`config.mk`:
```
export PLATFORM = asap7
export DESIGN_NAME = rf_to_ram_writeback
export DESIGN_NICKNAME = d
export VERILOG_FILES = /design/src/rtl/rf_to_ram_writeback.sv
export SDC_FILE = /design/constraint.sdc
export NUM_CORES = 1
export LEC_CHECK = 0
export BUFFER_PORTS_ARGS = -buffer_cell BUFx2_ASAP7_75t_R
export CORE_ASPECT_RATIO = 1.5
export CORE_UTILIZATION = 50
export CORNER = BC
export CTS_CLUSTER_DIAMETER = 25
export DETAILED_ROUTE_END_ITERATION = 16
export HOLD_SLACK_MARGIN = 8.0
export PLACE_DENSITY = 0.87
export RECOVER_POWER = 100
export SYNTH_ARGS = -nofsm -noshare
export SYNTH_HDL_FRONTEND = slang
export SYNTH_SLANG_ARGS = --single-unit
export TNS_END_PERCENT = 20
```
`constraint.sdc`:
```
# times in ps, capacitances in fF
create_clock -name clk -period 320 [get_ports clk]
set_input_delay 32 -clock clk [delete_from_list [all_inputs] [get_ports clk]]
set_output_delay 32 -clock clk [all_outputs]
set_load 1 [all_outputs]
```
`src/rtl/rf_to_ram_writeback.sv`:
```
// Block-copy engine: streams a run of regfile words into consecutive RAM
// addresses, one word per cycle, and pulses done when the run is complete.
module rf_to_ram_writeback #(
  parameter int ADDR_W = 6,
  parameter int DATA_W = 32,
  parameter int CNT_W  = 7
) (
  input  logic              clk,
  input  logic              rst_n,
  input  logic              start,
  input  logic [ADDR_W-1:0] src_base,
  input  logic [ADDR_W-1:0] dst_base,
  input  logic [CNT_W-1:0]  count,
  output logic              busy,
  output logic              done,
  output logic [ADDR_W-1:0] rf_raddr,
  input  logic [DATA_W-1:0] rf_rdata,
  output logic              ram_ena,
  output logic              ram_we,
  output logic [ADDR_W-1:0] ram_addr,
  output logic [DATA_W-1:0] ram_wdata
);

  localparam logic [CNT_W-1:0] DEPTH_C = CNT_W'(2 ** ADDR_W);

  typedef enum logic [1:0] {
    S_IDLE  = 2'd0,
    S_READ  = 2'd1,
    S_FLUSH = 2'd2,
    S_DONE  = 2'd3
  } state_t;

  state_t            state_q, state_d;
  logic [ADDR_W-1:0] rd_addr_q, rd_addr_d;
  logic [ADDR_W-1:0] wr_addr_q, wr_addr_d;
  logic [CNT_W-1:0]  rem_q, rem_d;
  logic              wr_q, wr_d;
  logic              busy_q, busy_d;
  logic              done_q, done_d;
  logic [CNT_W-1:0]  n_s;

  // Requests larger than the memory depth are clamped to a full copy.
  always_comb begin
    if (count > DEPTH_C) begin
      n_s = DEPTH_C;
    end else begin
      n_s = count;
    end
  end

  // State and datapath registers.
  always_ff @(posedge clk) begin
    if (!rst_n) begin
      state_q   <= S_IDLE;
      rd_addr_q <= '0;
      wr_addr_q <= '0;
      rem_q     <= '0;
      wr_q      <= 1'b0;
      busy_q    <= 1'b0;
      done_q    <= 1'b0;
    end else begin
      state_q   <= state_d;
      rd_addr_q <= rd_addr_d;
      wr_addr_q <= wr_addr_d;
      rem_q     <= rem_d;
      wr_q      <= wr_d;
      busy_q    <= busy_d;
      done_q    <= done_d;
    end
  end

  // Next-state logic; the write side trails the read side by one cycle
  // because regfile data arrives a cycle after its address.
  always_comb begin
    state_d   = state_q;
    rd_addr_d = rd_addr_q;
    rem_d     = rem_q;
    wr_d      = 1'b0;
    busy_d    = 1'b0;
    done_d    = 1'b0;
    if (wr_q) begin
      wr_addr_d = wr_addr_q + ADDR_W'(1);
    end else begin
      wr_addr_d = wr_addr_q;
    end
    case (state_q)
      S_IDLE: begin
        if (start) begin
          if (n_s != '0) begin
            state_d   = S_READ;
            rd_addr_d = src_base;
            wr_addr_d = dst_base;
            rem_d     = n_s;
            busy_d    = 1'b1;
          end else begin
            state_d = S_DONE;
            done_d  = 1'b1;
          end
        end else begin
          state_d = S_IDLE;
        end
      end
      S_READ: begin
        busy_d = 1'b1;
        wr_d   = 1'b1;
        if (rem_q == CNT_W'(1)) begin
          state_d = S_FLUSH;
          rem_d   = '0;
        end else begin
          rd_addr_d = rd_addr_q + ADDR_W'(1);
          rem_d     = rem_q - CNT_W'(1);
        end
      end
      S_FLUSH: begin
        state_d = S_DONE;
        done_d  = 1'b1;
      end
      S_DONE: begin
        state_d = S_IDLE;
      end
      default: begin
        state_d = S_IDLE;
      end
    endcase
  end

  // Write data comes straight from the regfile read port; zero when idle.
  always_comb begin
    if (wr_q) begin
      ram_wdata = rf_rdata;
    end else begin
      ram_wdata = '0;
    end
  end

  assign busy     = busy_q;
  assign done     = done_q;
  assign rf_raddr = rd_addr_q;
  assign ram_ena  = wr_q;
  assign ram_we   = wr_q;
  assign ram_addr = wr_addr_q;

endmodule

```
# Word level (Yosys, flattened, before mapping)
# Cells that the tools add are included.
# word_totals
mem_count	0
mem_bits_ro	0
input_bits	54
regBits	24
output_inout_bits	48
ram_bits	0
latch_bits	0
word_cells	49
# classes
n_eq_ne	8
shifts	0
muxes	25
n_mul	0
div	0
magnitude_cmp	1
n_reduce_logical	5
bitwise_logic	0
addsub	3
# op_table
operator	n
$mux W6	7
$mux W32	1
$mux W7	4
$pmux W7 S2	1
$add A6 B1 Y6 const B	2
$pmux W6 S2	1
$ne A2 B2 Y1 const B	4
$pmux W2 S4	1
$eq A7 B1 Y1 const B	1
$gt A7 B7 Y1 const B	1
$reduce_bool A7 Y1	1
$sub A7 B1 Y7 const B	1
$mux W2	3
$mux W1	5
$eq A2 B2 Y1 const B	2
$pmux W1 S2	2
$reduce_and A4 Y1	1
$reduce_and A3 Y1	1
$eq A2 B1 Y1 const B	1
$logic_not A2 Y1	1
$reduce_bool A2 Y1	1

# Longest topological paths before layout
# Gate-level depths: netlist of run 1.
# depth
depth_word	6
ltp_mapped	7

# Least setup slack after synthesis of run 1
# No wires, ideal clock.
# synth_timing
path_kind	reg2reg
from	register state_q[0]
to	register rd_addr_q[1], in the netlist rf_raddr[1]
required_ps	304.7
arrival_ps	162.2
slack_ps	142.6
path_stages_with_launch	7
setup_ps	15.3
n_path_buf	1
cell_sequence	DFFHQNx1 INVx1 NAND2x1 OA21x2 BUFx6f AO21x1 AO32x2
# synth_via
elab_chain_cells	3
word_cells_on_any_way	8
# synth_rtl
item	line_no	text
start: declaration	33	state_t state_q, state_d;
start signal: assignment	62	state_q <= state_d;
$eq A2 B1 Y1 / $logic_not A2 Y1 (equally long branches)	86	case (state_q)
$ne A2 B2 Y1 (no line) / $reduce_bool A2 Y1 (equally long branches)	--	
$reduce_and A4 Y1 (no line)	--	
end signal: assignment	63	rd_addr_q <= rd_addr_d;
end: declaration	34	logic [ADDR_W-1:0] rd_addr_q, rd_addr_d;
# Several ways; a longest one is shown, not always the timed one.
# A chain may end at the register's enable or synchronous reset.

# Worst setup path after layout of run 1
# layout_timing
from	register wr_q, in the netlist ram_ena
to	output ram_wdata[9]
# layout_via
elab_chain_cells	1
# layout_rtl
item	line_no	text
start: declaration	37	logic wr_q, wr_d;
start signal: assignment	66	wr_q <= wr_d;
$mux W32	129	if (wr_q) begin
end: declaration	21	output logic [DATA_W-1:0] ram_wdata
# Every way passes these cells.

==> reports/qor.yml, run 1 <==
run_status:
  status: "finished, final reports clean"
grt:
  overflow: 0
  grt_pass1_wl_um: 898
  grt_start_max_net_pins: 36
  first_global_vias: 1983
  gr-usage-all-layers: 0.0851
place:
  portBuffers: 101
  dpl-instance-area_um2: 31.6
  dp_slack_ps: 105
  gp_congestion: 0.519
  dp_cells: 356
  hpwlAfterDp_um: 474
clock_tree:
  cts.path.max_buffers: 2
  htreeDepth: 1
  cts_root_buf: "BUFx2"
  ctsResizeCount: 0
  cts_hold_buf: 0
  postCtsSetupBuffers: 0
  numCtsBuffers: 3
  cts_tree: "built"
  clock_sinks: 24
  clock_latency_ps: 36
  clk_pin_slew_ps: 28
routing:
  vias: 2108
  drt-m2-wl_um: 199
  drcViolationCount: 0
  wl_m3_um: 255
  vias_per_cell: 5.87
  drt-initial-drc-count: 23
  routed_wirelength_um: 566
  first_pass_iters: 2
  wl_m4_um: 84
  ant_nets: 0
  wire_per_inst_um: 1.58
synthesis:
  synth_cell_types: 26
  synth-xor-area-share: 0.0136
  synth_ff_type: "DFFHQNx1"
  synth_area_per_cell_um2: 0.114
  synth-compound-area-share: 0.237
  yosysTopAreaCell: "DFFHQNx1"
  syn_area_um2: 23.6
  synthCells: 207
  synthArstFlopShare: 0
  synth-simple-area-share: 0.363
  synthDominantCellAreaShare: 0.297
  synth_comb_area_leader: "simple AND/OR/NAND/NOR gates"
  synth_nets: 261
  synth_area_leaders: "DFFHQNx1 (30%), AND2x2 (16%), OA21x2 (6.9%)"
  ys.warnings.count: 1
  synth-seq-area-share: 0.297
  synth_fa_ha_area_frac: 0
  ys_seq_elements: 24
floorplanning:
  die-area_um2: 79.1
  pin_count: 102
  die_h_um: 10.4
  die_w_um: 7.60
  rows: 30
  coreArea_um2: 45.1
  start_util: 0.523
sta:
  slew_violations: 0
  period_minus_slack_ps: 232
  tns_ps: 0
  fin_hold_ws_ps: 14.8
  skew_ps: 3.12
  finalHoldViolations: 0
  rsz0062_at_grt: "false"
  setup_viol: 0
  fin_ws_ps: 88.1
  relSlewSlack: 0.548
  fin_crit_sh: 0.725
  worst_pin_slew_ps: 145
  timing.fmax_mhz: 4310
layout:
  nNetsFinal: 355
  layout_common_cells: "BUFx2 (104), AND2x2 (43), INVx1 (24), DFFHQNx1 (24)"
  antenna_cells: 0
  fin_area_um2: 31.7
  layout_commonest_cell: "BUFx2"
  fillers: 261
  instances_no_fill: 359
  final_core_util: 0.704
  drive_above_1_share: 0.599
  area.growth.synth_to_final_pct: 34.6
power_and_ir_drop:
  power_leakage_nw: 20.2
  p_per_area_nw_per_um2: 12000
  ir_drop_mv: 5.75
  p_total_uw: 382
setup_path:
  endpoint_kind: "output port"
  crit_required_ps: 288
  arrival_ps: 200
  critPathLaunchType: "register"
  path_class: "register to output port"
  crit_fanout: 35
hold_path:
  hold_class: "input pin to register"
job:
  cap_viol_max_count: 0
-- flip-flops by register name, indices dropped and copies added (netlist names) --
name / cells
busy: 1
done: 1
ram_addr: 6
ram_ena: 1
rem_q: 7
rf_raddr: 6
state_q: 2
-- cell usage after synthesis, drive strengths merged (2+ instances only) --
| cell type | instances |
|---|---|
| NAND2 | 9 |
| AND5 | 2 |
| AO21 | 18 |
| AND4 | 2 |
| AND3 | 18 |
| OA21 | 16 |
| OA211 | 8 |
| AOI21 | 3 |
| OR4 | 3 |
| AOI211 | 2 |
| BUF | 12 |
| OR2 | 3 |
| AO32 | 2 |
| OR3 | 8 |
| XNOR2 | 2 |
| NOR2 | 3 |
| AND2 | 43 |
| OAI21 | 3 |
| INV | 24 |
| DFFHQN | 24 |
-- cell families after synthesis --
logic type	count (synthesis)
simple gates	92
compound gates	53
buf+inv	36
flops	24
xor+xnor	2
-- routing by layer --
layer / track usage / vias up / part of all wire
M1: - / 880 / -
M2: 0.182 / 1062 / 0.35
M3: 0.165 / 137 / 0.45
M4: 0.0379 / 29 / 0.15
M5: 0.0329 / 0 / 0.048
M6: 0 / 0 / 0
M7: 0 / - / 0
-- final timing paths --
kind              cells after the start  slack (ps)            to        start
hold / removal                        2          15   ram_addr[0]  dst_base[0]
hold reg to reg                       1          51          done   state_q[0]
setup reg to reg                      5         108   rf_raddr[5]   state_q[1]
setup / recovery                      3          88  ram_wdata[9]      ram_ena
-- final cells by class --
cell class                      instances  area (um^2)  area share
Timing Repair Buffer                  101         7.36       0.232
Tap cell                               60         1.75      0.0552
Clock buffer                            3        0.219     0.00690
Multi-Input combinational cell        147         14.3       0.452
Sequential cell                        24         7.00       0.221
Inverter                               24         1.05      0.0331
-- critical path: stages, from the launching register on --
cell	delay [ps]
DFFHQNx1	49
INVx1	60
AND2x2	37
BUFx2	15
-- power by group --
group,internal [mW],switching [mW],leakage [nW]
Sequential,0.141,0.0221,3.89
Clock,0.0129,0.0329,0.130
Combinational,0.0972,0.0751,16.1
Total,0.251,0.130,20.2
Power figures use the tool's default switching activity.
==> inputs of run 2 (changes only) <==
--- a/config.mk
+++ b/config.mk
@@ -7,12 +7,12 @@
 export LEC_CHECK = 0
 export BUFFER_PORTS_ARGS = -buffer_cell BUFx2_ASAP7_75t_R
 export CORE_ASPECT_RATIO = 1.5
-export CORE_UTILIZATION = 50
+export CORE_UTILIZATION = 46
 export CORNER = BC
 export CTS_CLUSTER_DIAMETER = 25
 export DETAILED_ROUTE_END_ITERATION = 16
 export HOLD_SLACK_MARGIN = 8.0
-export PLACE_DENSITY = 0.87
+export PLACE_DENSITY = 0.81
 export RECOVER_POWER = 100
 export SYNTH_ARGS = -nofsm -noshare
 export SYNTH_HDL_FRONTEND = slang
==> constraint.sdc (replaced) <==
# times in ps, capacitances in fF
create_clock -name clk -period 230 [get_ports clk]
set_input_delay 23 -clock clk [delete_from_list [all_inputs] [get_ports clk]]
set_output_delay 23 -clock clk [all_outputs]
set_load 1 [all_outputs]
==> reports/qor.yml, run 2 (synthesis results as in run 1) <==
run_status:
  status: "finished, final reports clean"
routing:
  vias_per_cell: 5.89
  ant_nets: 0
  highest_layer: "M5"
  wl_m3_um: 258
  wl_m4_um: 78
  routed_wirelength_um: 567
  drt-initial-drc-count: 28
  drt-m2-wl_um: 192
  first_pass_iters: 2
  drcViolationCount: 0
  vias: 2168
  wire_per_inst_um: 1.54
clock_tree:
  cts.path.max_buffers: 2
  clock_latency_ps: 36
  clk_pin_slew_ps: 29
  postCtsSetupBuffers: 0
  numCtsBuffers: 3
  clock_sinks: 24
  htreeDepth: 1
  cts_tree: "built"
  cts_root_buf: "BUFx2"
layout:
  fillers: 321
  area.growth.synth_to_final_pct: 36.6
  layout_common_cells: "BUFx2 (109), AND2x2 (43), INVx1 (24), DFFHQNx1 (24)"
  antenna_cells: 0
  nNetsFinal: 360
  largest-register: "rem_q"
  largest_register_ffs: 7
  layout_commonest_cell: "BUFx2"
  drive_above_1_share: 0.605
setup_path:
  cp_slowest_cell: "DFFHQNx1"
  crit_required_ps: 207
  reg2reg_slack_ps: 33
  path_class: "register to output port"
  reg2reg_to: "rf_raddr[2]"
  arrival_ps: 176
  startpoint: "ram_ena"
  r2r_start: "state_q[0]"
  crit_chain: "INVx1 > BUFx2 > AND2x2 > BUFx2"
  crit_path_frequent_cell: "BUFx2"
  critPathLaunchType: "register"
  endpoint_kind: "output port"
  crit_fanout: 35
  slowest_delay_ps: 49
  rr_worst_depth: 6
sta:
  setup_viol: 0
  timing.fmax_mhz: 5030
  fin_hold_ws_ps: 10.3
  period_minus_slack_ps: 199
  fin_crit_sh: 0.864
  tns_ps: 0
  worst_pin_slew_ps: 72.8
  rsz0062_at_grt: "false"
  relSlewSlack: 0.772
  skew_ps: 2.45
  slew_violations: 0
  finalHoldViolations: 0
power_and_ir_drop:
  seqPwrFrac: 0.425
  clock_power_share: 0.121
  p_per_area_nw_per_um2: 16600
  internal-power_uw: 351
  p_comb_frac: 0.454
  p_sw_uw: 183
  switching_share: 0.342
  power_leakage_nw: 20.4
  ir_drop_mv: 8.93
floorplanning:
  die_w_um: 7.84
  start_util: 0.472
  die_h_um: 10.8
  rows: 32
  pin_count: 102
  die-area_um2: 84.4
  coreArea_um2: 49.9
grt:
  grt_start_max_net_pins: 36
  grt_pass1_wl_um: 865
  overflow: 0
  first_global_vias: 2043
  gr-usage-all-layers: 0.0790
place:
  gp_congestion: 0.537
  hpwlAfterDp_um: 469
  portBuffers: 101
job:
  cap_viol_max_count: 0
hold_path:
  hold_depth: 3
  worstHoldStart: "dst_base[2]"
  hold_class: "input pin to register"
  holdPathEnd: "ram_addr[2]"
==> run 2: cell count changes in the layout (fill, tap and decap cells not counted), sizes merged <==
cell	before	now
BUF	104	109
==> run 2: power by group through the flow <==
| stage | Combinational, mW | Clock (mW) | Sequential (mW) |
|---|---|---|---|
| after detailed placement | 0.243 | 0 | 0.234 |
| after global placement | 0.243 | 0 | 0.233 |
| after CTS | 0.245 | 0.0653 | 0.227 |
| after floorplan | 0.194 | 0 | 0.227 |
| after global routing | 0.253 | 0.0681 | 0.230 |
| final | 0.242 | 0.0645 | 0.227 |
==> run 2: per-layer routing <==
layer  vias to the layer above  track usage
M1                         890            -
M7                           -            0
M6                           0            0
M2                        1064        0.161
M3                         178        0.158
M4                          36       0.0285
M5                           0       0.0387
==> run 2: worst max-delay path: cells and delay by family, from the launching register on <==
| family | cells | cell delay, ps |
|---|---|---|
| buffers and inverters | 3 | 61 |
| flip-flops | 1 | 49 |
| AND/OR/NAND/NOR | 1 | 28 |
==> run 2: cell type report <==
class | count | area [um^2] | area share
Multi-Input combinational cell | 147 | 14.3 | 0.445
Clock buffer | 3 | 0.219 | 0.00679
Timing Repair Buffer | 106 | 7.73 | 0.240
Tap cell | 64 | 1.87 | 0.0580
Inverter | 24 | 1.05 | 0.0326
Sequential cell | 24 | 7.00 | 0.217
==> run 2: how the worst max path moves through the flow <==
| stage | cells after the start | end | slack [ps] |
|---|---|---|---|
| after floorplan | 6 | rf_raddr[1] | 53 |
| after global placement | 6 | rf_raddr[5] | 36 |
| after detailed placement | 6 | rf_raddr[5] | 32 |
| after CTS | 6 | rf_raddr[2] | 36 |
| after global routing | 4 | ram_wdata[13] | 23 |
| final | 4 | ram_wdata[13] | 31 |
==> run 2: repair_timing <==
action / CTS / global route
resized for setup: 0 / 0
hold buffers: 2 / 0
endpoints found under the hold margin: 2 / 0
==> run 2: stage by stage <==
step           power (mW)  instance area (um^2)  cells  setup slack [ps]  utilization
5_1_grt             0.551                  32.2    368              23.3        0.645
2_1_floorplan       0.422                  23.6    207              52.6            -
6_report            0.534                  32.2    368              31.3        0.645
3_5_place_dp        0.477                  32.0    363              32.2        0.641
4_1_cts             0.538                  32.4    368              36.3        0.648
3_3_place_gp        0.476                  32.0    363              36.5        0.641
